The PDK used here is ASAP7 with modified .lib files: the timing, capacitance and power values were changed, while the .lef, .gds and wire RC files are unchanged. All results below are for the modified .lib, and differ from what the original PDK gives.

$ cat config.mk
export PLATFORM = asap7
export DESIGN_NAME = o_buffer_reader
export DESIGN_NICKNAME = d
export VERILOG_FILES = /design/src/rtl/o_buffer_reader.sv
export SDC_FILE = /design/constraint.sdc
export NUM_CORES = 1
export LEC_CHECK = 0
export BC_NLDM_LIB_FILES = /design/modified/asap7sc7p5t_AO_RVT_FF_nldm_211120.lib /design/modified/asap7sc7p5t_INVBUF_RVT_FF_nldm_220122.lib /design/modified/asap7sc7p5t_OA_RVT_FF_nldm_211120.lib /design/modified/asap7sc7p5t_SIMPLE_RVT_FF_nldm_211120.lib /design/modified/asap7sc7p5t_SEQ_RVT_FF_nldm_220123.lib
export BUFFER_PORTS_ARGS = -buffer_cell BUFx2_ASAP7_75t_R
export CAP_MARGIN = 10
export CORE_MARGIN = 2
export CORE_UTILIZATION = 51
export CORNER = BC
export CTS_CLUSTER_DIAMETER = 20
export DETAILED_ROUTE_END_ITERATION = 10
export GPL_TIMING_DRIVEN = 0
export PLACE_DENSITY = 0.74
export SLEW_MARGIN = 30
export SYNTH_ARGS = -nofsm -noshare
export SYNTH_HDL_FRONTEND = slang
export SYNTH_SLANG_ARGS = --single-unit
$ cat constraint.sdc
# times in ps, capacitances in fF
create_clock -name clk -period 840 [get_ports clk]
set_input_delay 126 -clock clk [delete_from_list [all_inputs] [get_ports clk]]
set_output_delay 126 -clock clk [all_outputs]
set_load 1 [all_outputs]
$ cat src/rtl/o_buffer_reader.sv
// Streams num_cols x num_rows words from the output-buffer RAMs to an AXI-Stream sink; first beat 2 cycles after start.
// Reads are issued only when the 2-entry FIFO can absorb them, so m_tready backpressure stalls reads without loss.
module o_buffer_reader #(
    parameter int RAM_SIZE   = 256,
    parameter int ADDR_WIDTH = $clog2(RAM_SIZE),
    parameter int ARRAY_M    = 8,
    parameter int DATA_WIDTH = 32
) (
    input  logic                          clk,
    input  logic                          reset,
    input  logic                          start,
    input  logic [ADDR_WIDTH-1:0]         base_addr,
    input  logic [ADDR_WIDTH:0]           num_rows,
    input  logic [$clog2(ARRAY_M):0]      num_cols,
    output logic [$clog2(ARRAY_M)-1:0]    ram_idx,
    output logic [ADDR_WIDTH-1:0]         read_addr,
    input  logic signed [DATA_WIDTH-1:0]  data_read,
    output logic [DATA_WIDTH-1:0]         m_tdata,
    output logic                          m_tvalid,
    input  logic                          m_tready,
    output logic                          m_tlast,
    output logic                          busy,
    output logic                          done
);
    localparam int IDX_W = $clog2(ARRAY_M);
    localparam int COL_W = IDX_W + 1;

    localparam logic [1:0] S_IDLE  = 2'd0;
    localparam logic [1:0] S_READ  = 2'd1;
    localparam logic [1:0] S_FLUSH = 2'd2;
    localparam logic [1:0] S_DONE  = 2'd3;

    logic [1:0]            state;
    logic [ADDR_WIDTH-1:0] base_q;
    logic [ADDR_WIDTH:0]   rows_q;
    logic [ADDR_WIDTH:0]   row_cnt;
    logic [COL_W-1:0]      cols_q;
    logic                  inflight;
    logic                  inflight_last;

    logic [DATA_WIDTH-1:0] fifo_dat [2];
    logic                  fifo_last [2];
    logic                  wr_ptr;
    logic                  rd_ptr;
    logic [1:0]            count;

    logic       push;
    logic       pop;
    logic [1:0] free_slots;
    logic       issue;
    logic       last_row;
    logic       last_col;
    logic       last_issue;

    assign m_tvalid = (count != 2'd0);
    assign m_tdata  = fifo_dat[rd_ptr];
    assign m_tlast  = m_tvalid && fifo_last[rd_ptr];
    assign busy     = (state == S_READ) || (state == S_FLUSH);
    assign done     = (state == S_DONE);

    assign pop  = m_tvalid && m_tready;
    assign push = inflight;

    // A slot freed by this cycle's pop counts, which lets back-to-back reads sustain one beat per cycle.
    assign free_slots = 2'd2 - count + {1'b0, pop};
    assign issue      = (state == S_READ) && (free_slots > {1'b0, inflight});

    assign last_row   = ((row_cnt + (ADDR_WIDTH+1)'(1)) == rows_q);
    assign last_col   = (({1'b0, ram_idx} + COL_W'(1)) == cols_q);
    assign last_issue = last_row && last_col;

    always_ff @(posedge clk or negedge reset) begin
        if (!reset) begin
            state         <= S_IDLE;
            base_q        <= '0;
            rows_q        <= '0;
            cols_q        <= '0;
            row_cnt       <= '0;
            ram_idx       <= '0;
            read_addr     <= '0;
            inflight      <= 1'b0;
            inflight_last <= 1'b0;
        end else begin
            inflight      <= issue;
            inflight_last <= issue && last_issue;
            case (state)
                S_IDLE: begin
                    if (start) begin
                        base_q <= base_addr;
                        rows_q <= num_rows;
                        cols_q <= num_cols;
                        if (num_rows == '0 || num_cols == '0) begin
                            state <= S_DONE;
                        end else begin
                            state     <= S_READ;
                            ram_idx   <= '0;
                            read_addr <= base_addr;
                            row_cnt   <= '0;
                        end
                    end
                end
                S_READ: begin
                    if (issue) begin
                        // The address presented this cycle is being read; advance to the next one.
                        if (last_issue) begin
                            state <= S_FLUSH;
                        end else if (last_row) begin
                            row_cnt   <= '0;
                            read_addr <= base_q;
                            ram_idx   <= ram_idx + IDX_W'(1);
                        end else begin
                            row_cnt   <= row_cnt + (ADDR_WIDTH+1)'(1);
                            read_addr <= read_addr + ADDR_WIDTH'(1);
                        end
                    end
                end
                S_FLUSH: begin
                    if (!inflight && (count == 2'd0 || (count == 2'd1 && pop)))
                        state <= S_DONE;
                end
                default: state <= S_IDLE;
            endcase
        end
    end

    always_ff @(posedge clk or negedge reset) begin
        if (!reset) begin
            fifo_dat[0]  <= '0;
            fifo_dat[1]  <= '0;
            fifo_last[0] <= 1'b0;
            fifo_last[1] <= 1'b0;
            wr_ptr       <= 1'b0;
            rd_ptr       <= 1'b0;
            count        <= 2'd0;
        end else begin
            if (push) begin
                fifo_dat[wr_ptr]  <= data_read;
                fifo_last[wr_ptr] <= inflight_last;
                wr_ptr            <= ~wr_ptr;
            end
            if (pop)
                rd_ptr <= ~rd_ptr;
            count <= count + {1'b0, push} - {1'b0, pop};
        end
    end
endmodule

$ cat asap7_excerpts/config.mk
# Excerpt of asap7/config.mk
# The design's config.mk overrides what is set with ?=.
export DONT_USE_CELLS          = *x1p*_ASAP7* *xp*_ASAP7*
export DONT_USE_CELLS          += SDF* ICG*
export IO_PLACER_H             ?= M4
export IO_PLACER_V             ?= M5
export MIN_ROUTING_LAYER       ?= M2
export MIN_CLK_ROUTING_LAYER   ?= M4
export MAX_ROUTING_LAYER       ?= M7
$ cat asap7_excerpts/tech.lef
# Excerpt of asap7/lef/asap7_tech_1x_201209.lef
LAYER M2
  TYPE ROUTING ;
  DIRECTION HORIZONTAL ;
  WIDTH 0.018 ;
  PITCH 0.045 0.036 ;
END M2
LAYER M3
  TYPE ROUTING ;
  DIRECTION VERTICAL ;
  PITCH 0.036 ;
  WIDTH 0.018 ;
END M3
LAYER M4
  TYPE ROUTING ;
  DIRECTION HORIZONTAL ;
  PITCH 0.048 ;
  WIDTH 0.024 ;
END M4
LAYER M5
  TYPE ROUTING ;
  DIRECTION VERTICAL ;
  PITCH 0.048 ;
  WIDTH 0.024 ;
END M5
LAYER M6
  TYPE ROUTING ;
  DIRECTION HORIZONTAL ;
  PITCH 0.064 ;
  WIDTH 0.032 ;
END M6
LAYER M7
  TYPE ROUTING ;
  DIRECTION VERTICAL ;
  PITCH 0.064 ;
  WIDTH 0.032 ;
  TYPE ROUTING ;
  DIRECTION VERTICAL ;
END M7
# Excerpt of asap7/lef/asap7sc7p5t_28_R_1x_220121a.lef
SITE asap7sc7p5t
  CLASS CORE ;
  SIZE 0.054 BY 0.270 ;
END asap7sc7p5t
$ cat asap7_excerpts/setRC.tcl
# Excerpt of asap7/setRC.tcl
# kohm/um and fF/um, for estimates until the routed wires are extracted.
set_layer_rc -layer M2 -resistance 4.62311E-02 -capacitance 1.84542E-01
set_layer_rc -layer M3 -resistance 3.63251E-02 -capacitance 1.53955E-01
set_layer_rc -layer M4 -resistance 2.03083E-02 -capacitance 1.89434E-01
set_layer_rc -layer M5 -resistance 1.93005E-02 -capacitance 1.71593E-01
set_layer_rc -layer M6 -resistance 1.18619E-02 -capacitance 1.76146E-01
set_layer_rc -layer M7 -resistance 1.25311E-02 -capacitance 1.47030E-01
set_wire_rc -signal -resistance 3.23151E-02 -capacitance 1.73323E-01
set_wire_rc -clock -resistance 5.13971E-02 -capacitance 1.44549E-01
$ cat asap7_excerpts/modified/cells.lib
/* modified .lib (not the original values) */
/* Excerpt of the modified library that the flow read. It holds, for a selection of cell families,
   the type with the most total area after synthesis (run 1). It also covers part of the worst setup
   path after synthesis (run 1). Some of that path's arcs have their delay table, with only the
   index points near the path's slews and loads. The other tables are samples, cut to their first
   index points. Units and nominal conditions, the same in each file, are given once. Everything
   else is left out. */
/* /design/modified/asap7sc7p5t_AO_RVT_FF_nldm_211120.lib (modified) */
library (asap7sc7p5t_AO_RVT_FF_nldm_211120) {
  delay_model : table_lookup;
  capacitive_load_unit (1,ff);
  leakage_power_unit : "1pW";
  time_unit : "1ps";
  voltage_unit : "1V";
  nom_voltage : 0.77;
  lu_table_template (delay_template_7x7_x1) {
    variable_1 : input_net_transition;
    variable_2 : total_output_net_capacitance;
  }
  power_lut_template (power_template_7x7_x1) {
    variable_1 : input_transition_time;
    variable_2 : total_output_net_capacitance;
  }
  cell (AO21x1_ASAP7_75t_R) {
    area : 0.08748;
    leakage_power () {
      value : 115.641;
    }
    pin (Y) {
      direction : output;
      function : "(A1 * A2) + (B)";
      timing () {
        related_pin : "A2";
        timing_sense : positive_unate;
        timing_type : combinational;
        cell_rise (delay_template_7x7_x1) {
          index_1 ("20, 40, 80");
          index_2 ("0.72, 1.44");
          values ( \
            "19.132, 21.9193", \
            "22.3712, 25.1426", \
            "26.7502, 29.5728" \
          );
        }
      }
      internal_power () {
        related_pin : "B";
        when : "(!A1 * !A2)";
        rise_power (power_template_7x7_x1) {
          index_1 ("5, 10");
          index_2 ("0.72, 1.44, 2.88");
          values ( \
            "0.0834572, 0.0873834, 0.0907883", \
            "0.0794499, 0.0826807, 0.0862049" \
          );
        }
      }
    }
    pin (A1) {
      direction : input;
      capacitance : 0.502206;
    }
    pin (A2) {
      direction : input;
      capacitance : 0.51368;
    }
    pin (B) {
      direction : input;
      capacitance : 0.513915;
    }
  }
}
/* /design/modified/asap7sc7p5t_INVBUF_RVT_FF_nldm_220122.lib (modified) */
library (asap7sc7p5t_INVBUF_RVT_FF_nldm_211120) {
  lu_table_template (delay_template_7x7_x1) {
    variable_1 : input_net_transition;
    variable_2 : total_output_net_capacitance;
  }
  cell (BUFx2_ASAP7_75t_R) {
    area : 0.0729;
    leakage_power () {
      value : 108.723;
    }
    pin (Y) {
      direction : output;
      function : "A";
    }
    pin (A) {
      direction : input;
      capacitance : 0.450093;
    }
  }
  cell (BUFx3_ASAP7_75t_R) {
    area : 0.08748;
    pin (Y) {
      direction : output;
      function : "A";
      timing () {
        related_pin : "A";
        timing_sense : positive_unate;
        timing_type : combinational;
        cell_fall (delay_template_7x7_x1) {
          index_1 ("5, 10, 20");
          index_2 ("5.76, 11.52");
          values ( \
            "13.5317, 17.4658", \
            "14.8505, 18.7862", \
            "17.3807, 21.3269" \
          );
        }
      }
    }
    pin (A) {
      direction : input;
      capacitance : 0.54094;
    }
  }
  cell (INVx1_ASAP7_75t_R) {
    area : 0.04374;
    leakage_power () {
      value : 29.6807;
    }
    pin (Y) {
      direction : output;
      function : "!A";
      timing () {
        related_pin : "A";
        timing_sense : negative_unate;
        timing_type : combinational;
        cell_rise (delay_template_7x7_x1) {
          index_1 ("5, 10, 20");
          index_2 ("0.72, 1.44");
          values ( \
            "4.42733, 6.11076", \
            "5.68724, 7.54427", \
            "7.47025, 9.93696" \
          );
        }
      }
    }
    pin (A) {
      direction : input;
      capacitance : 0.574321;
    }
  }
}
/* /design/modified/asap7sc7p5t_OA_RVT_FF_nldm_211120.lib (modified) */
library (asap7sc7p5t_OA_RVT_FF_nldm_211120) {
  lu_table_template (delay_template_7x7_x1) {
    variable_1 : input_net_transition;
    variable_2 : total_output_net_capacitance;
  }
  cell (OA21x2_ASAP7_75t_R) {
    area : 0.10206;
    leakage_power () {
      value : 82.8751;
    }
    pin (Y) {
      direction : output;
      function : "(A1 * B) + (A2 * B)";
      timing () {
        related_pin : "A1";
        timing_sense : positive_unate;
        timing_type : combinational;
        cell_rise (delay_template_7x7_x1) {
          index_1 ("5, 10, 20");
          index_2 ("1.44, 2.88");
          values ( \
            "15.7801, 18.3333", \
            "17.2546, 19.8084", \
            "20.0816, 22.6091" \
          );
        }
      }
    }
    pin (A1) {
      direction : input;
      capacitance : 0.513236;
    }
    pin (A2) {
      direction : input;
      capacitance : 0.538247;
    }
    pin (B) {
      direction : input;
      capacitance : 0.528146;
    }
  }
}
/* /design/modified/asap7sc7p5t_SIMPLE_RVT_FF_nldm_211120.lib (modified) */
library (asap7sc7p5t_SIMPLE_RVT_FF_nldm_250407) {
  lu_table_template (delay_template_7x7) {
    variable_1 : input_net_transition;
    variable_2 : total_output_net_capacitance;
  }
  power_lut_template (power_template_7x7) {
    variable_1 : input_transition_time;
    variable_2 : total_output_net_capacitance;
  }
  cell (AND3x1_ASAP7_75t_R) {
    area : 0.08748;
    cell_leakage_power : 68.3512;
    leakage_power () {
      value : 68.3512;
    }
    pin (Y) {
      direction : output;
      function : "(A * B * C)";
    }
    pin (A) {
      direction : input;
      capacitance : 0.450792;
    }
    pin (B) {
      direction : input;
      capacitance : 0.422588;
    }
    pin (C) {
      direction : input;
      capacitance : 0.445338;
    }
  }
  cell (AND5x2_ASAP7_75t_R) {
    area : 0.2916;
    pin (Y) {
      direction : output;
      function : "(A * B * C * D * E)";
      timing () {
        related_pin : "E";
        timing_sense : positive_unate;
        timing_type : combinational;
        cell_rise (delay_template_7x7) {
          index_1 ("5, 10");
          index_2 ("5.76, 11.52");
          values ( \
            "52.7734, 66.1309", \
            "53.9749, 67.3375" \
          );
        }
      }
    }
    pin (A) {
      direction : input;
      capacitance : 0.749775;
    }
    pin (B) {
      direction : input;
      capacitance : 0.716634;
    }
    pin (C) {
      direction : input;
      capacitance : 0.738569;
    }
    pin (D) {
      direction : input;
      capacitance : 0.715592;
    }
    pin (E) {
      direction : input;
      capacitance : 0.707505;
    }
  }
  cell (NAND2x1_ASAP7_75t_R) {
    area : 0.08748;
    cell_leakage_power : 65.7205;
    leakage_power () {
      value : 65.7205;
    }
    pin (Y) {
      direction : output;
      function : "(!A) + (!B)";
      timing () {
        related_pin : "A";
        timing_sense : negative_unate;
        timing_type : combinational;
        cell_fall (delay_template_7x7) {
          index_1 ("5, 10");
          index_2 ("0.72, 1.44, 2.88, 5.76");
          values ( \
            "6.40628, 8.10122, 11.4174, 17.9811", \
            "7.37519, 9.25694, 12.6176, 19.2168" \
          );
        }
      }
    }
    pin (A) {
      direction : input;
      capacitance : 0.992662;
    }
    pin (B) {
      direction : input;
      capacitance : 0.994106;
    }
  }
  cell (NOR2x1_ASAP7_75t_R) {
    area : 0.08748;
    cell_leakage_power : 49.5427;
    leakage_power () {
      value : 49.5427;
    }
    pin (Y) {
      direction : output;
      function : "(!A * !B)";
      timing () {
        related_pin : "A";
        timing_sense : negative_unate;
        timing_type : combinational;
        cell_rise (delay_template_7x7) {
          index_1 ("5, 10");
          index_2 ("0.72, 1.44, 2.88");
          values ( \
            "9.33562, 11.9348, 17.0185", \
            "11.0125, 13.6947, 18.8038" \
          );
        }
      }
      internal_power () {
        related_pin : "B";
        rise_power (power_template_7x7) {
          index_1 ("5, 10, 20");
          index_2 ("0.72, 1.44");
          values ( \
            "0.320527, 0.327935", \
            "0.312292, 0.318435", \
            "0.310836, 0.313953" \
          );
        }
      }
    }
    pin (A) {
      direction : input;
      capacitance : 0.860658;
    }
    pin (B) {
      direction : input;
      capacitance : 0.87231;
    }
  }
  cell (OR3x1_ASAP7_75t_R) {
    area : 0.08748;
    cell_leakage_power : 61.1576;
    leakage_power () {
      value : 61.1576;
    }
    pin (Y) {
      direction : output;
      function : "(A) + (B) + (C)";
    }
    pin (A) {
      direction : input;
      capacitance : 0.653695;
    }
    pin (B) {
      direction : input;
      capacitance : 0.613187;
    }
    pin (C) {
      direction : input;
      capacitance : 0.646268;
    }
  }
  cell (OR3x2_ASAP7_75t_R) {
    area : 0.10206;
    pin (Y) {
      direction : output;
      function : "(A) + (B) + (C)";
      timing () {
        related_pin : "C";
        timing_sense : positive_unate;
        timing_type : combinational;
        cell_fall (delay_template_7x7) {
          index_1 ("10, 20, 40, 80");
          index_2 ("1.44, 2.88, 5.76, 11.52");
          values ( \
            "31.4014, 35.0203, 40.8663, 50.7031", \
            "33.5085, 37.1226, 42.9773, 52.8022", \
            "37.1728, 40.8637, 46.8017, 56.684", \
            "42.8969, 46.6931, 52.7849, 62.8758" \
          );
        }
      }
    }
    pin (A) {
      direction : input;
      capacitance : 0.654571;
    }
    pin (B) {
      direction : input;
      capacitance : 0.613134;
    }
    pin (C) {
      direction : input;
      capacitance : 0.643408;
    }
  }
  cell (TIEHIx1_ASAP7_75t_R) {
    area : 0.04374;
    cell_leakage_power : 0.596744;
    leakage_power () {
      value : 0.596744;
    }
    pin (H) {
      direction : output;
      function : "1";
    }
  }
  cell (XNOR2x2_ASAP7_75t_R) {
    area : 0.16038;
    cell_leakage_power : 131.21;
    leakage_power () {
      value : 131.21;
    }
    pin (Y) {
      direction : output;
      function : "(A * B) + (!A * !B)";
    }
    pin (A) {
      direction : input;
      capacitance : 0.919904;
    }
    pin (B) {
      direction : input;
      capacitance : 0.862189;
    }
  }
  cell (XOR2x2_ASAP7_75t_R) {
    area : 0.16038;
    pin (Y) {
      direction : output;
      function : "(A * !B) + (!A * B)";
      timing () {
        related_pin : "A";
        timing_sense : non_unate;
        timing_type : combinational;
        cell_rise (delay_template_7x7) {
          index_1 ("20, 40");
          index_2 ("1.44, 2.88");
          values ( \
            "26.177, 28.6785", \
            "29.8192, 32.3009" \
          );
        }
      }
    }
    pin (A) {
      direction : input;
      capacitance : 0.846452;
    }
    pin (B) {
      direction : input;
      capacitance : 0.919479;
    }
  }
}
/* /design/modified/asap7sc7p5t_SEQ_RVT_FF_nldm_220123.lib (modified) */
library (asap7sc7p5t_SEQ_RVT_FF_nldm_220123) {
  lu_table_template (delay_template_7x7) {
    variable_1 : input_net_transition;
    variable_2 : total_output_net_capacitance;
  }
  power_lut_template (passive_power_template_7x1) {
    variable_1 : input_transition_time;
  }
  cell (DFFASRHQNx1_ASAP7_75t_R) {
    area : 0.37908;
    leakage_power () {
      value : 146.817;
    }
    pin (QN) {
      direction : output;
      function : "IQN";
      timing () {
        related_pin : "CLK";
        timing_sense : non_unate;
        timing_type : rising_edge;
        cell_fall (delay_template_7x7) {
          index_1 ("5, 10");
          index_2 ("1.44, 2.88, 5.76, 11.52");
          values ( \
            "46.9112, 54.2377, 65.4123, 83.4338", \
            "48.6944, 56.0216, 67.1929, 85.2137" \
          );
        }
      }
    }
    pin (CLK) {
      direction : input;
      capacitance : 0.483026;
      internal_power () {
        when : "(!D * !RESETN * !SETN * !QN)";
        rise_power (passive_power_template_7x1) {
          index_1 ("5, 10");
          values ( \
            "0.2007, 0.197796" \
          );
        }
      }
    }
    pin (D) {
      direction : input;
      capacitance : 0.598492;
    }
    pin (RESETN) {
      direction : input;
      capacitance : 0.770793;
    }
    pin (SETN) {
      direction : input;
      capacitance : 1.11788;
    }
    ff (IQN,IQNN) {
      clear : "!SETN";
      clocked_on : "CLK";
      next_state : "!D";
      preset : "!RESETN";
    }
  }
}
Results with the modified .lib:
# Yosys cells after proc, flatten, opt, wreduce, memory -nomap -nowiden
# Index checks and enable logic that the tools add are counted.
[word_totals]
regBits = 115
in_bits = 57
output_inout_bits = 47
wordCells = 103
[classes]
addsub = 8
order_cmp = 4
n_eq_ne = 13
mux = 36
bitwise_logic = 4
reduce_logical = 22
[ops]
columns = ["op", "count"]
rows = [
  ["two-way mux 32 bit", 4],
  ["bitwise mux 64 bit", 1],
  ["two-way mux 9 bit", 5],
  ["two-way mux 8 bit", 5],
  ["demux 32 bit (select 1 bit)", 1],
  ["one-hot mux 9 bit (2 select lines)", 1],
  ["one-hot mux 8 bit (2 select lines)", 1],
  ["two-way mux 3 bit", 5],
  ["!= test 2 bit (second input constant)", 6],
  ["two-way mux 2 bit", 5],
  ["adder 9 x 1 -> 9 bit (second input constant)", 1],
  ["== test 9 bit", 1],
  ["logical NOT 9 bit", 1],
  ["adder 8 x 1 -> 8 bit (second input constant)", 1],
  ["logical AND 1 bit", 8],
  ["one-hot mux 2 bit (3 select lines)", 1],
  ["one-hot mux 3 bit (2 select lines)", 1],
  ["AND reduction 6 bit", 1],
  ["AND reduction 5 bit", 1],
  ["adder 2 x 1 -> 2 bit", 2],
  ["adder 3 x 1 -> 4 bit (second input constant)", 1],
  ["== test 2 x 1 -> 1 bit (second input constant)", 2],
  ["== test 2 bit (second input constant)", 2],
  ["== test 4 bit", 1],
  ["other kinds (19)", 29],
]

# Logic depth before layout (Yosys ltp)
# Gate-level depths: netlist (run 1).
[depth]
word_depth = 7
ltp_mapped = 11
mapped_depth_nobuf = 7

# Least setup slack after synthesis (run 1)
# Ideal clock, no wire load.
[synth_timing]
kind = "register -> register"
from = "reg row_cnt[4]"
to = "reg read_addr[6]"
setup_time_ps = 17.8
arrival_ps = 298.3
t_required_ps = 822.2
slack_ps = 523.9
stages_incl_launch_ff = 10
n_path_buf = 2
synth_period_minus_slack_ps = 316.1
cell_sequence = "DFFASRHQNx1 OR5x1 OR3x2 XOR2x2 AND5x2 AO21x1 BUFx6f NAND2x1 BUFx3 AOI21x1"
[synth_between]
elab_chain_len = 6
word_cells_on_any_way = 9
classes_between = "add/sub: 1; eq/ne: 2; mux: 4; reduce/logical: 2"
[synth_lines]
columns = ["element", "line", "rtl"]
rows = [
  ["from (decl)", "36", "logic [ADDR_WIDTH:0] row_cnt;"],
  ["from (signal assigned)", "112", "row_cnt <= row_cnt + (ADDR_WIDTH+1)'(1);"],
  ["adder 9 x 1 -> 9 bit *", "68", "assign last_row = ((row_cnt + (ADDR_WIDTH+1)'(1)) == rows_q);"],
  ["== test 9 bit *", "68", ""],
  ["two-way mux 8 bit", "107", "end else if (last_row) begin"],
  ["two-way mux 8 bit", "105", "if (last_issue) begin"],
  ["two-way mux 8 bit", "103", "if (issue) begin"],
  ["one-hot mux 8 bit (2 select lines)", "86", "case (state)"],
  ["to (signal assigned)", "97", "read_addr <= base_addr;"],
  ["to (signal assigned)", "109", "read_addr <= base_q;"],
  ["to (signal assigned)", "113", "read_addr <= read_addr + ADDR_WIDTH'(1);"],
  ["to (decl)", "16", "output logic [ADDR_WIDTH-1:0] read_addr,"],
]
# Mark *: on every way between the ends. The rest lies on a longest branch, timed or not. The select of a mux whose other input is x is not followed.
# A chain may end at the register's enable or synchronous reset.

# Worst setup path in the final report (run 1)
# Same ends and word-level chain as after synthesis.

# The excerpt's cells in the synthesized netlist (run 1)
[synth_cells_by_type]
columns = ["cell_type", "count", "area_um2"]
rows = [
  ["DFFASRHQNx1", 115, 43.594],
  ["NOR2x1", 95, 8.311],
  ["AO21x1", 94, 8.223],
  ["OA21x2", 44, 4.491],
  ["NAND2x1", 49, 4.287],
  ["BUFx2", 44, 3.208],
  ["INVx1", 65, 2.843],
  ["OR3x1", 30, 2.624],
  ["XNOR2x2", 12, 1.925],
  ["XOR2x2", 10, 1.604],
  ["AND3x1", 15, 1.312],
  ["BUFx3", 5, 0.437],
  ["AND5x2", 1, 0.292],
  ["OR3x2", 1, 0.102],
  ["TIEHIx1", 1, 0.044],
  ["types not in the excerpt (24)", 98, 12.247],
  ["all cells", 679, 95.543],
]

# Slew, load and delay along the worst setup path after synthesis (run 1)
# Ideal clock, no wire load.
[synth_launch]
kind = "register -> register"
launch_clock_arrival_ps = 0.0
[synth_path_arcs]
columns = ["cell_type", "arc", "edge_in_out", "in_slew_ps", "fanout", "load_fF", "cell_delay_ps", "out_arrival_ps"]
rows = [
  ["DFFASRHQNx1", "CLK to QN", "rise to fall", 0.0, 4, 3.07, 53.2, 53.2],
  ["OR5x1", "E to Y", "fall to fall", 32.2, 5, 3.31, 55.6, 108.8],
  ["OR3x2", "C to Y", "fall to fall", 30.7, 5, 4.69, 42.8, 151.6],
  ["XOR2x2", "A to Y", "fall to rise", 23.1, 1, 0.71, 25.5, 177.1],
  ["AND5x2", "E to Y", "rise to rise", 6.6, 4, 2.60, 45.8, 222.9],
  ["AO21x1", "A2 to Y", "rise to rise", 23.1, 2, 1.43, 22.4, 245.3],
  ["BUFx6f", "A to Y", "rise to rise", 14.6, 10, 5.39, 12.6, 257.9],
  ["NAND2x1", "A to Y", "rise to fall", 7.3, 3, 2.00, 9.9, 267.9],
  ["BUFx3", "A to Y", "fall to fall", 19.9, 10, 9.93, 20.2, 288.1],
  ["AOI21x1", "A1 to Y", "fall to rise", 16.1, 1, 0.60, 10.2, 298.3],
]
[synth_capture]
arrival_ps = 298.3
t_required_ps = 822.2
slack_ps = 523.9

Results with the modified .lib:
==> results of run 1 <==
area by class of cell:
type	instances	area, µm²	area share (%)
Tap cell	100	2.916	2.472
Clock buffer	22	4.753	4.030
Clock inverter	10	1.662	1.409
Multi-Input combinational cell	444	44.75	37.94
Timing Repair Buffer	104	8.092	6.860
Buffer	54	4.316	3.659
Inverter	65	2.843	2.410
Tie cell	115	5.030	4.265
Sequential cell	115	43.59	36.96
worst paths after layout:
path | endpoint | cells after the start
setup reg to reg | read_addr[6] | 9
hold reg to reg | fifo_last[1] | 1
min in group asynchronous | fifo_dat[54] | 1
setup / recovery | read_addr[6] | 9
hold / removal | fifo_last[1] | 1
max in group asynchronous | rows_q[7] | 2
cells by family after synthesis:
group	Yosys count
xor gates and xnor gates	23
AOI/OAI and AO/OA	194
other	1
DFF	115
buffers and inverters	119
and+or+nand+nor	227
placed cells by master (no fill, tap or decap), drive strengths merged, types with 2 or more instances in the layout:
cell type    n
OA21        44
NOR3         2
AND3        15
AOI211       2
TIEHI      115
OR5          5
XNOR2       13
AND2         9
OR4          7
CKINVDC      3
NOR2        95
AOI21       13
DFFASRHQN  115
NAND2       50
OR2          5
OAI21        9
BUF        180
OA31         2
NAND3        3
AOI22        4
AO32         7
INV         72
AOI221       2
OA211       10
AO21        94
XOR2        10
AND4         4
AO221        2
OR3         31
OAI22        2
layer usage:
metal	GRT usage, %	wire length [µm]	part of all wire (%)	vias to the layer above
M1	-	-	-	2615
M5	2.554	71	3.6	0
M4	2.641	188	9.4	64
M3	15.01	974	49	428
M6	0	0	0	0
M2	17.54	762	38	3816
M7	0	0	0	-
worst reg2reg max path, delay by kind of cell (launching register included):
kind	cells	stage delay (ps)
AND/OR/NAND/NOR	4	167
flip-flops	1	60
AO/OA/AOI/OAI	2	38
buffers and inverters	2	36
XOR/XNOR	1	27
per-stage QoR:
| stage | total power [mW] | instances | hold slack (ps) |
|---|---|---|---|
| 2_1_floorplan | 0.6169 | 793 | 45.34 |
| 3_3_place_gp | 0.7170 | 995 | 45.69 |
| 3_5_place_dp | 0.7224 | 997 | 46.72 |
| 4_1_cts | 0.9133 | 1029 | 44.46 |
| 5_1_grt | 0.9526 | 1029 | 46.43 |
| 6_report | 0.9067 | 1029 | 44.85 |
power groups by stage:
stage	Sequential, mW	Clock, mW	Combinational, mW
3_3_place_gp	0.244	0	0.473
3_5_place_dp	0.244	0	0.478
4_1_cts	0.243	0.190	0.480
6_report	0.243	0.188	0.476
2_1_floorplan	0.238	0	0.379
5_1_grt	0.248	0.197	0.507
flip-flops by register name, indices dropped and copies added, names as in the netlist, 2 cells and up:
| register | count |
|---|---|
| row_cnt | 9 |
| rows_q | 9 |
| fifo_last | 2 |
| count | 2 |
| fifo_dat | 64 |
| cols_q | 4 |
| state | 2 |
| base_q | 8 |
| ram_idx | 3 |
| read_addr | 8 |
==> summary.md, run 1 <==
| Metric | Value |
|---|---|
| Status | finished, final reports clean |
| Clock Tree Buf Depth | 2 |
| HP Start | inflight_last |
| Peak supply drop | 0.001881 V |
| Sw frac | 45.50% |
| Crit Reg-Reg Startpoint | row_cnt[4] |
| Die Ht | ~18 µm |
| Die width | 17.69 µm |
| Synth Instances | 679 |
| Slew margin rel. | 70.22% |
| Count leader, synth | DFFASRHQNx1 |
| Fill cells | slightly above 1000 |
| RePlAce Congestion | 0.5474 |
| WP data arrival | 372 ps |
| Post-CTS Resized | 0 |
| Post-synthesis simple-gate area fraction | a little over a fifth |
| Max Cap Viol | 0 |
| Detail Placement HPWL | between 1 and 1.5 mm |
| Main combinational cell family by area after synthesis | simple AND/OR/NAND/NOR gates |
| Initial Utilization | about 52% |
| RSZ-0062 raised after global routing | no |
| Fin nets | 973 |
| Row count | 50 |
| CTS sink cnt | between 100 and 150 |
| Area growth from synthesis to layout | 23.45% |
| Fin crit period | 345.0 ps |
| Startpoint Class | register |
| CTS tree | done |
| Period utilisation layout | approximately 41% |
| Vias/cell | about 6.7 |
| Internal Power | just under 0.5 mW |
| Final hold violations | 0 |
| Antenna cells | 0 |
| Largest delay share family, worst path | simple AND/OR/NAND/NOR gates |
| Fraction of synthesized cell area in xor and xnor cells | under 10% |
| Residual DRC count | 0 |
| Worst-Skew Late Latency | 46 ps |
| Leading area contributor after synthesis | DFFASRHQNx1 |
| Num CTS Buffers | 17 |
| Die area | between 300 and 400 µm² |
| Grt total ovfl | 0 |
| Final Cell Area | 118.0 µm² |
| Largest net degree at the start of global routing | 55 |
| Vias in the first global route | about 6300 |
| DR WL/cell | just under 2 µm |
| Combinational share of power | about 53% |
| Number of routed nets with antenna violations | 0 |
| Sequential fraction of the synthesis area | between 40% and 50% |
| DRT Wirelength | roughly 2 mm |
| Ys flop type | DFFASRHQNx1 |
| Hold crit path type | reg -> reg |
| Post-Syn Area | 95.54 µm² |
| Measured slew at the worst slew-check pin | ~95 ps |
| Root Buffer Master | BUFx4 |
| Global Route Usage Sum | 7.715% |
| Worst-path clk slew | approximately 8.8 ps |
| Crit end category | register |
| Crit path buffers/inverters | 2 |
| Worst Setup SP | row_cnt[4] |
| Ys async rst share | 100.0% |
| Clock skew | about 3.4 ps |
| Seq pwr share | 26.8% |
| Pre-CTS WS | about 500 ps |
| Flop-to-flop setup slack | approximately 500 ps |
| Share of layout cells above drive strength 1 | 31.00% |
| Synth area leaders | DFFASRHQNx1, NOR2x1, AO21x1 |
| DP Area | 111.5 µm² |
| Synth top area share | 45.63% |
| CP Data Required Time | just under 900 ps |
| Compound-Gate Fraction of Synth Area | about a fifth |
| Yosys synthesis warning count | 1 |
| Leakage | 62.40 nW |
| Min setup slack post-route | between 400 and 500 ps |
| Slowest cell on the critical path | OR5x1 |
| Final TNS setup | 0 ps |
| Crit path cell chain | OR5x1 -> OR3x2 -> XOR2x2 -> AND5x2 -> AO21x1 -> BUFx6f -> NAND2x1 -> BUFx3 -> AOI21x1 |
| First-pass DRT Iterations | 4 |
| Ports | about 100 |
| DRT iter0 DRCs | 168 |
| Mean Syn Cell Area | roughly 0.14 µm² |
| Synth cell types | 39 |
| Seq cells post-synth | about 120 |
| Crit-path max FO | 10 |
| Htree depth | 4 |
| Max Clock Freq | roughly 2900 MHz |
| Utilization after layout | between 60 and 70% |
| Clock share of power | between 20% and 30% |
| Pins over their slew limit | 0 |
| Core box area | roughly 180 µm² |
| Power Density | 7687 nW/µm² |
| Number of port buffers | 102 |
| Post-synth top cells | DFFASRHQNx1, NOR2x1, AO21x1 |
| NetSw | 0.4125 mW |
| Crit Path Category | reg -> reg |
| Setup bufs post-CTS | 0 |
| Vias post-DR | 6923 |
| Final setup fails | 0 |
| Hold Buf Count CTS | 0 |
| Adder-cell share of the synthesized area | 0% |
| Slowest stage delay, CP | 60 ps |
| Global-route wire length before repair | around 3.2 mm |
Power figures use the tool's default switching activity.
==> run 2, diff against run 1 <==
--- a/config.mk
+++ b/config.mk
@@ -14,7 +14,7 @@
 export CTS_CLUSTER_DIAMETER = 20
 export DETAILED_ROUTE_END_ITERATION = 10
 export GPL_TIMING_DRIVEN = 0
-export PLACE_DENSITY = 0.74
+export PLACE_DENSITY = 0.76
 export SLEW_MARGIN = 30
 export SYNTH_ARGS = -nofsm -noshare
 export SYNTH_HDL_FRONTEND = slang
==> constraint.sdc (replaced) <==
# times in ps, capacitances in fF
create_clock -name clk -period 290 [get_ports clk]
set_input_delay 43.5 -clock clk [delete_from_list [all_inputs] [get_ports clk]]
set_output_delay 43.5 -clock clk [all_outputs]
set_load 1 [all_outputs]
Results with the modified .lib:
==> summary.md, run 2 (synthesis results as in run 1) <==
| Metric | Value |
|---|---|
| CTS tree | done |
| Top cell by count, worst path | BUFx6f |
| Seq pwr share | 26.1% |
| Ports | roughly 100 |
| Pins over their slew limit | 0 |
| Fill cells | between 900 and 1000 |
| Slowest cell on the critical path | DFFASRHQNx1 |
| Internal Power | roughly 1.5 mW |
| Clock share of power | about a fifth |
| Fin nets | 998 |
| Hold crit path type | in -> async |
| Crit end category | register |
| Antenna cells | 0 |
| Register area | between 40 and 50 µm² |
| Period utilisation layout | 106.2% |
| Global Route Usage Sum | 7.957% |
| Power Density | between 20000 and 25000 nW/µm² |
| Worst-Skew Late Latency | 46 ps |
| Number of port buffers | 102 |
| Detail Placement HPWL | ~1.5 mm |
| Max reg flops | between 60 and 70 |
| Area taken by multi-input logic gates | between 40 and 50 µm² |
| DRT Wirelength | approximately 2.1 mm |
| Final TNS setup | -287.5 ps |
| Crit path buffers/inverters | 3 |
| NetSw | ~1.2 mW |
| Slew margin rel. | 75.22% |
| Reg2reg end | row_cnt[6] |
| Clock skew | between 2 and 3 ps |
| Grt total ovfl | 0 |
| Hold_ws | between 2 and 2.5 ps |
| Violated checks | negative setup slack |
| Area growth from synthesis to layout | 26.74% |
| Die Ht | between 15 and 20 µm |
| Crit Path Category | reg -> reg |
| CP Data Required Time | roughly 320 ps |
| Worst Setup SP | row_cnt[2] |
| Share of layout cells above drive strength 1 | approximately a third |
| Crit Reg-Reg Startpoint | row_cnt[2] |
| Slowest stage delay, CP | about 46 ps |
| Vias in the first global route | around 6400 |
| Residual DRC count | 0 |
| DRT iter0 DRCs | ~170 |
| Leakage | approximately 68 nW |
| Levels on crit path | 10 |
| Htree depth | 4 |
| Largest net degree at the start of global routing | 48 |
| Vias post-DR | slightly above 7000 |
| Combinational share of power | 53.6% |
| Max Cap Viol | 0 |
| Flop-to-flop setup slack | -18 ps |
| Initial Utilization | a little over half |
| Number of routed nets with antenna violations | 0 |
| WL M2 | about 790 µm |
| Worst-path clk slew | 10 ps |
| Reg with most FFs | fifo_dat |
| Die width | around 18 µm |
| RSZ-0062 raised after global routing | yes |
| Row count | 50 |
| Fin crit period | about 310 ps |
| Vias/cell | 6.676 |
| Power Total | roughly 2.7 mW |
| Largest regs | fifo_dat (64), row_cnt (9), rows_q (9) |
| Max Clock Freq | 3247 MHz |
| First-pass DRT Iterations | 4 |
| Status | finished with violations |
| Crit-path max FO | 5 |
| RePlAce Congestion | about 0.55 |
| Worst reg2reg path depth | 10 |
| DR WL/cell | 1.980 µm |
| Sw frac | 45.34% |
| Root Buffer Master | BUFx4 |
| Clock Tree Buf Depth | 2 |
| Startpoint Class | register |
| Global-route wire length before repair | about 3.3 mm |
| Measured slew at the worst slew-check pin | 79.30 ps |
| Peak supply drop | about 0.0069 V |
| WP data arrival | 336 ps |
| Crit path cell chain | BUFx6f -> OR5x1 -> BUFx3 -> OR3x2 -> XOR2x2 -> AND5x2 -> AO21x2 -> BUFx6f -> AO32x1 -> AO22x2 |
| Placed Instances | roughly 1000 |
| Die area | between 300 and 400 µm² |
| Num CTS Buffers | 17 |
| Final setup fails | 21 |
| M3 wire len | between 1 and 1.5 mm |
| Most frequent cells in the layout | BUFx2, DFFASRHQNx1, TIEHIx1 |
| Final cell count without fillers | between 1000 and 1500 |
| Largest delay share family, worst path | simple AND/OR/NAND/NOR gates |
| Commonest non-fill, non-tap cell in the layout | BUFx2 |
| Core box area | 183.7 µm² |
| Final hold violations | 0 |
| Routed wl M4 | 187 µm |
| CTS sink cnt | 115 |
| Min setup slack post-route | -17.98 ps |
run 2: routing by layer:
layer  vias to the layer above  global-route usage [%]
M3                         431                   16.05
M2                        3870                   17.53
M5                           2                   2.668
M1                        2664                       -
M6                           0                       0
M4                          69                   2.555
M7                           -                       0
run 2: power groups by stage:
stage               clock [mW]  combinational (mW)  sequential [mW]
detailed placement           0                1.39            0.708
floorplan                    0                1.10            0.690
finish                   0.546                1.44            0.700
global placement             0                1.37            0.706
global route             0.572                1.53            0.714
CTS                      0.551                1.43            0.701
run 2: area by class of cell:
type,count,share of cell area (%)
multi-input combinational,444,37.17
timing repair buffer,131,8.862
inverter,65,2.348
tap,100,2.408
tie,115,4.154
clock inverter,10,1.349
clock buffer,22,3.961
sequential,115,36.00
buffer,52,3.745
run 2: worst register-to-register path, delay by kind of cell (launching register included):
kind / cells / stage delay (ps)
xor gates and xnor gates: 1 / 25
and+or+nand+nor: 3 / 115
DFF: 1 / 46
AOI/OAI and AO/OA: 3 / 65
buffers and inverters: 3 / 40
run 2: timing repair:
action / in CTS / in global routing
gates resized for setup: 10 / 4
endpoints found under the hold margin: 7 / 0
endpoints found under the setup margin: 21 / 23
gates cloned: 1 / 1
hold buffers: 1 / 0
pin swaps: 11 / 6
setup buffers: 16 / 8
run 2: stage by stage:
stage | utilization (%) | area [µm²] | worst slack, ps
2_1_floorplan | - | 100.6 | -15.09
3_3_place_gp | 60.40 | 111.0 | -34.33
3_5_place_dp | 60.75 | 111.6 | -34.67
4_1_cts | 65.42 | 120.2 | -16.29
5_1_grt | 65.91 | 121.1 | -21.50
6_report | 65.91 | 121.1 | -17.98
run 2: how the worst max path moves through the flow:
stage / slack [ps] / endpoint
2_1_floorplan: -15 / row_cnt[6]
3_3_place_gp: -34 / row_cnt[3]
3_5_place_dp: -35 / read_addr[4]
4_1_cts: -16 / row_cnt[6]
5_1_grt: -22 / row_cnt[6]
6_report: -18 / row_cnt[6]
==> run 3, diff against run 2 <==
--- a/config.mk
+++ b/config.mk
@@ -5,6 +5,7 @@
 export SDC_FILE = /design/constraint.sdc
 export NUM_CORES = 1
 export LEC_CHECK = 0
+export ABC_CLOCK_PERIOD_IN_PS = 290
 export BC_NLDM_LIB_FILES = /design/modified/asap7sc7p5t_AO_RVT_FF_nldm_211120.lib /design/modified/asap7sc7p5t_INVBUF_RVT_FF_nldm_220122.lib /design/modified/asap7sc7p5t_OA_RVT_FF_nldm_211120.lib /design/modified/asap7sc7p5t_SIMPLE_RVT_FF_nldm_211120.lib /design/modified/asap7sc7p5t_SEQ_RVT_FF_nldm_220123.lib
 export BUFFER_PORTS_ARGS = -buffer_cell BUFx2_ASAP7_75t_R
 export CAP_MARGIN = 10
@@ -14,7 +15,7 @@
 export CTS_CLUSTER_DIAMETER = 20
 export DETAILED_ROUTE_END_ITERATION = 10
 export GPL_TIMING_DRIVEN = 0
-export PLACE_DENSITY = 0.76
+export PLACE_DENSITY = 0.79
 export SLEW_MARGIN = 30
 export SYNTH_ARGS = -nofsm -noshare
 export SYNTH_HDL_FRONTEND = slang
Results with the modified .lib:
==> summary.md, run 3 (synthesis results as in run 1) <==
| Metric | Value |
|---|---|
| Power Total | 2.680 mW |
| Vias/cell | ~6.7 |
| Number of routed nets with antenna violations | 0 |
| Violated checks | negative setup slack |
| Largest delay share family, worst path | simple AND/OR/NAND/NOR gates |
| Peak supply drop | 0.005887 V |
| Die width | ~18 µm |
| Reg with most FFs | fifo_dat |
| Min setup slack post-route | -15.65 ps |
| Htree depth | 4 |
| First-pass DRT Iterations | 4 |
| Crit path buffers/inverters | 3 |
| Period utilisation layout | 105.4% |
| Max Clock Freq | 3272 MHz |
| Leakage | between 60 and 70 nW |
| Fin crit period | 305.6 ps |
| Final hold violations | 0 |
| Max Cap Viol | 0 |
| Row count | 50 |
| CP Data Required Time | about 320 ps |
| Core box area | 183.7 µm² |
| Global-route wire length before repair | 3.297 mm |
| Largest regs | fifo_dat (64), row_cnt (9), rows_q (9) |
| Crit end category | register |
| Slowest stage delay, CP | roughly 43 ps |
| Residual DRC count | 0 |
| Final cell count without fillers | 1050 |
| Placed Instances | about 1000 |
| Root Buffer Master | BUFx4 |
| Utilization after layout | approximately 66% |
| Area growth from synthesis to layout | 26.52% |
| Slowest cell on the critical path | AND5x2 |
| Num CTS Buffers | 17 |
| DRT iter0 DRCs | around 140 |
| DRT Wirelength | a little over 2 mm |
| Grt total ovfl | 0 |
| Commonest non-fill, non-tap cell in the layout | BUFx2 |
| Pins over their slew limit | 0 |
| Number of port buffers | ~100 |
| Hold crit path type | in -> async |
| Top cell by count, worst path | BUFx3 |
| Vias in the first global route | 6430 |
| RSZ-0062 raised after global routing | yes |
| Power Density | approximately 22000 nW/µm² |
| Die Ht | around 18 µm |
| Status | finished with violations |
| Fill cells | around 950 |
| CTS sink cnt | 115 |
| Crit Path Category | reg -> reg |
| Clock Tree Buf Depth | 2 |
| Startpoint Class | register |
| Vias post-DR | a little over 7000 |
| DR WL/cell | between 1.5 and 2 µm |
| Crit path cell chain | BUFx3 -> OR5x1 -> BUFx3 -> OR3x2 -> XOR2x2 -> AND5x2 -> AO21x1 -> BUFx6f -> AO32x1 -> AO22x2 |
| Fin nets | just under 1000 |
| CTS tree | done |
| Slew margin rel. | around 75% |
| Measured slew at the worst slew-check pin | slightly above 80 ps |
| Most frequent cells in the layout | BUFx2, DFFASRHQNx1, TIEHIx1 |
| Clock skew | ~3.4 ps |
| Antenna cells | 0 |
| Worst-Skew Late Latency | around 46 ps |
| Final setup fails | 20 |
| Initial Utilization | between 50% and 60% |
| Detail Placement HPWL | between 1.5 and 2 mm |
| Ports | ~100 |
| Largest net degree at the start of global routing | 48 |
| WP data arrival | approximately 330 ps |
| Crit-path max FO | 10 |
| Die area | between 300 and 400 µm² |
| Share of layout cells above drive strength 1 | ~33% |
| Worst-path clk slew | 9 ps |
| RePlAce Congestion | between 0.5 and 0.6 |
| Max reg flops | 64 |
| Global Route Usage Sum | under 10% |
-- run 3: report_power, final --
group / switching, mW / internal [mW] / leakage, nW
sequential: 0.155 / 0.545 / 10.5
combinational: 0.782 / 0.634 / 49.3
clock: 0.274 / 0.289 / 6.90
-- run 3: timing repair --
action | 4_1_cts | 5_1_grt
pin swaps | 11 | 5
setup endpoints to repair | 21 | 21
setup buffers | 18 | 2
endpoints found under the hold margin | 26 | 0
gates cloned | 1 | 0
hold buffers | 1 | 0
resized for setup | 8 | 1
-- run 3: final timing paths --
check | cells past startpoint | endpoint | slack (ps) | startpoint
worst max-delay path | 10 | row_cnt[6] | -16 | row_cnt[0]
worst min-delay path | 2 | rows_q[6] | 3 | reset
worst max register to register | 10 | row_cnt[6] | -16 | row_cnt[0]
worst min register to register | 1 | fifo_last[1] | 45 | inflight_last
max in group asynchronous | 4 | fifo_dat[20] | 204 | reset
min in group clk | 2 | rows_q[6] | 10 | num_rows[6]
-- run 3: through the flow --
stage | instance area (µm²) | setup TNS (ps) | setup WS (ps) | hold WS [ps]
floorplan | 100.6 | -248.5 | -15.09 | 23.89
global placement | 111.0 | -654.6 | -34.68 | 46.56
detailed placement | 111.6 | -695.4 | -36.07 | 41.82
CTS | 120.6 | -186.5 | -13.51 | 4.364
global route | 120.9 | -362.0 | -22.15 | 1.359
finish | 120.9 | -225.8 | -15.65 | 2.762
-- run 3: final cells by class --
class	instances	area (µm²)	share of cell area, %
Clock buffer	23	5.118	4.233
Sequential cell	115	43.59	36.06
Buffer	53	4.491	3.715
Tap cell	100	2.916	2.412
Tie cell	115	5.030	4.161
Multi-Input combinational cell	444	44.99	37.22
Clock inverter	9	1.779	1.471
Inverter	65	2.843	2.352
Timing Repair Buffer	126	10.12	8.370
-- run 3: layer usage --
layer	routed length [µm]	share of wire (%)	global-route usage (%)	vias to the layer above
M1	-	-	-	2657
M2	767	37	17.78	3859
M3	1040	50	16.23	465
M4	196	9.5	2.371	65
M5	59	2.9	2.263	2
M6	0	0	0	0
M7	0	0	0	-
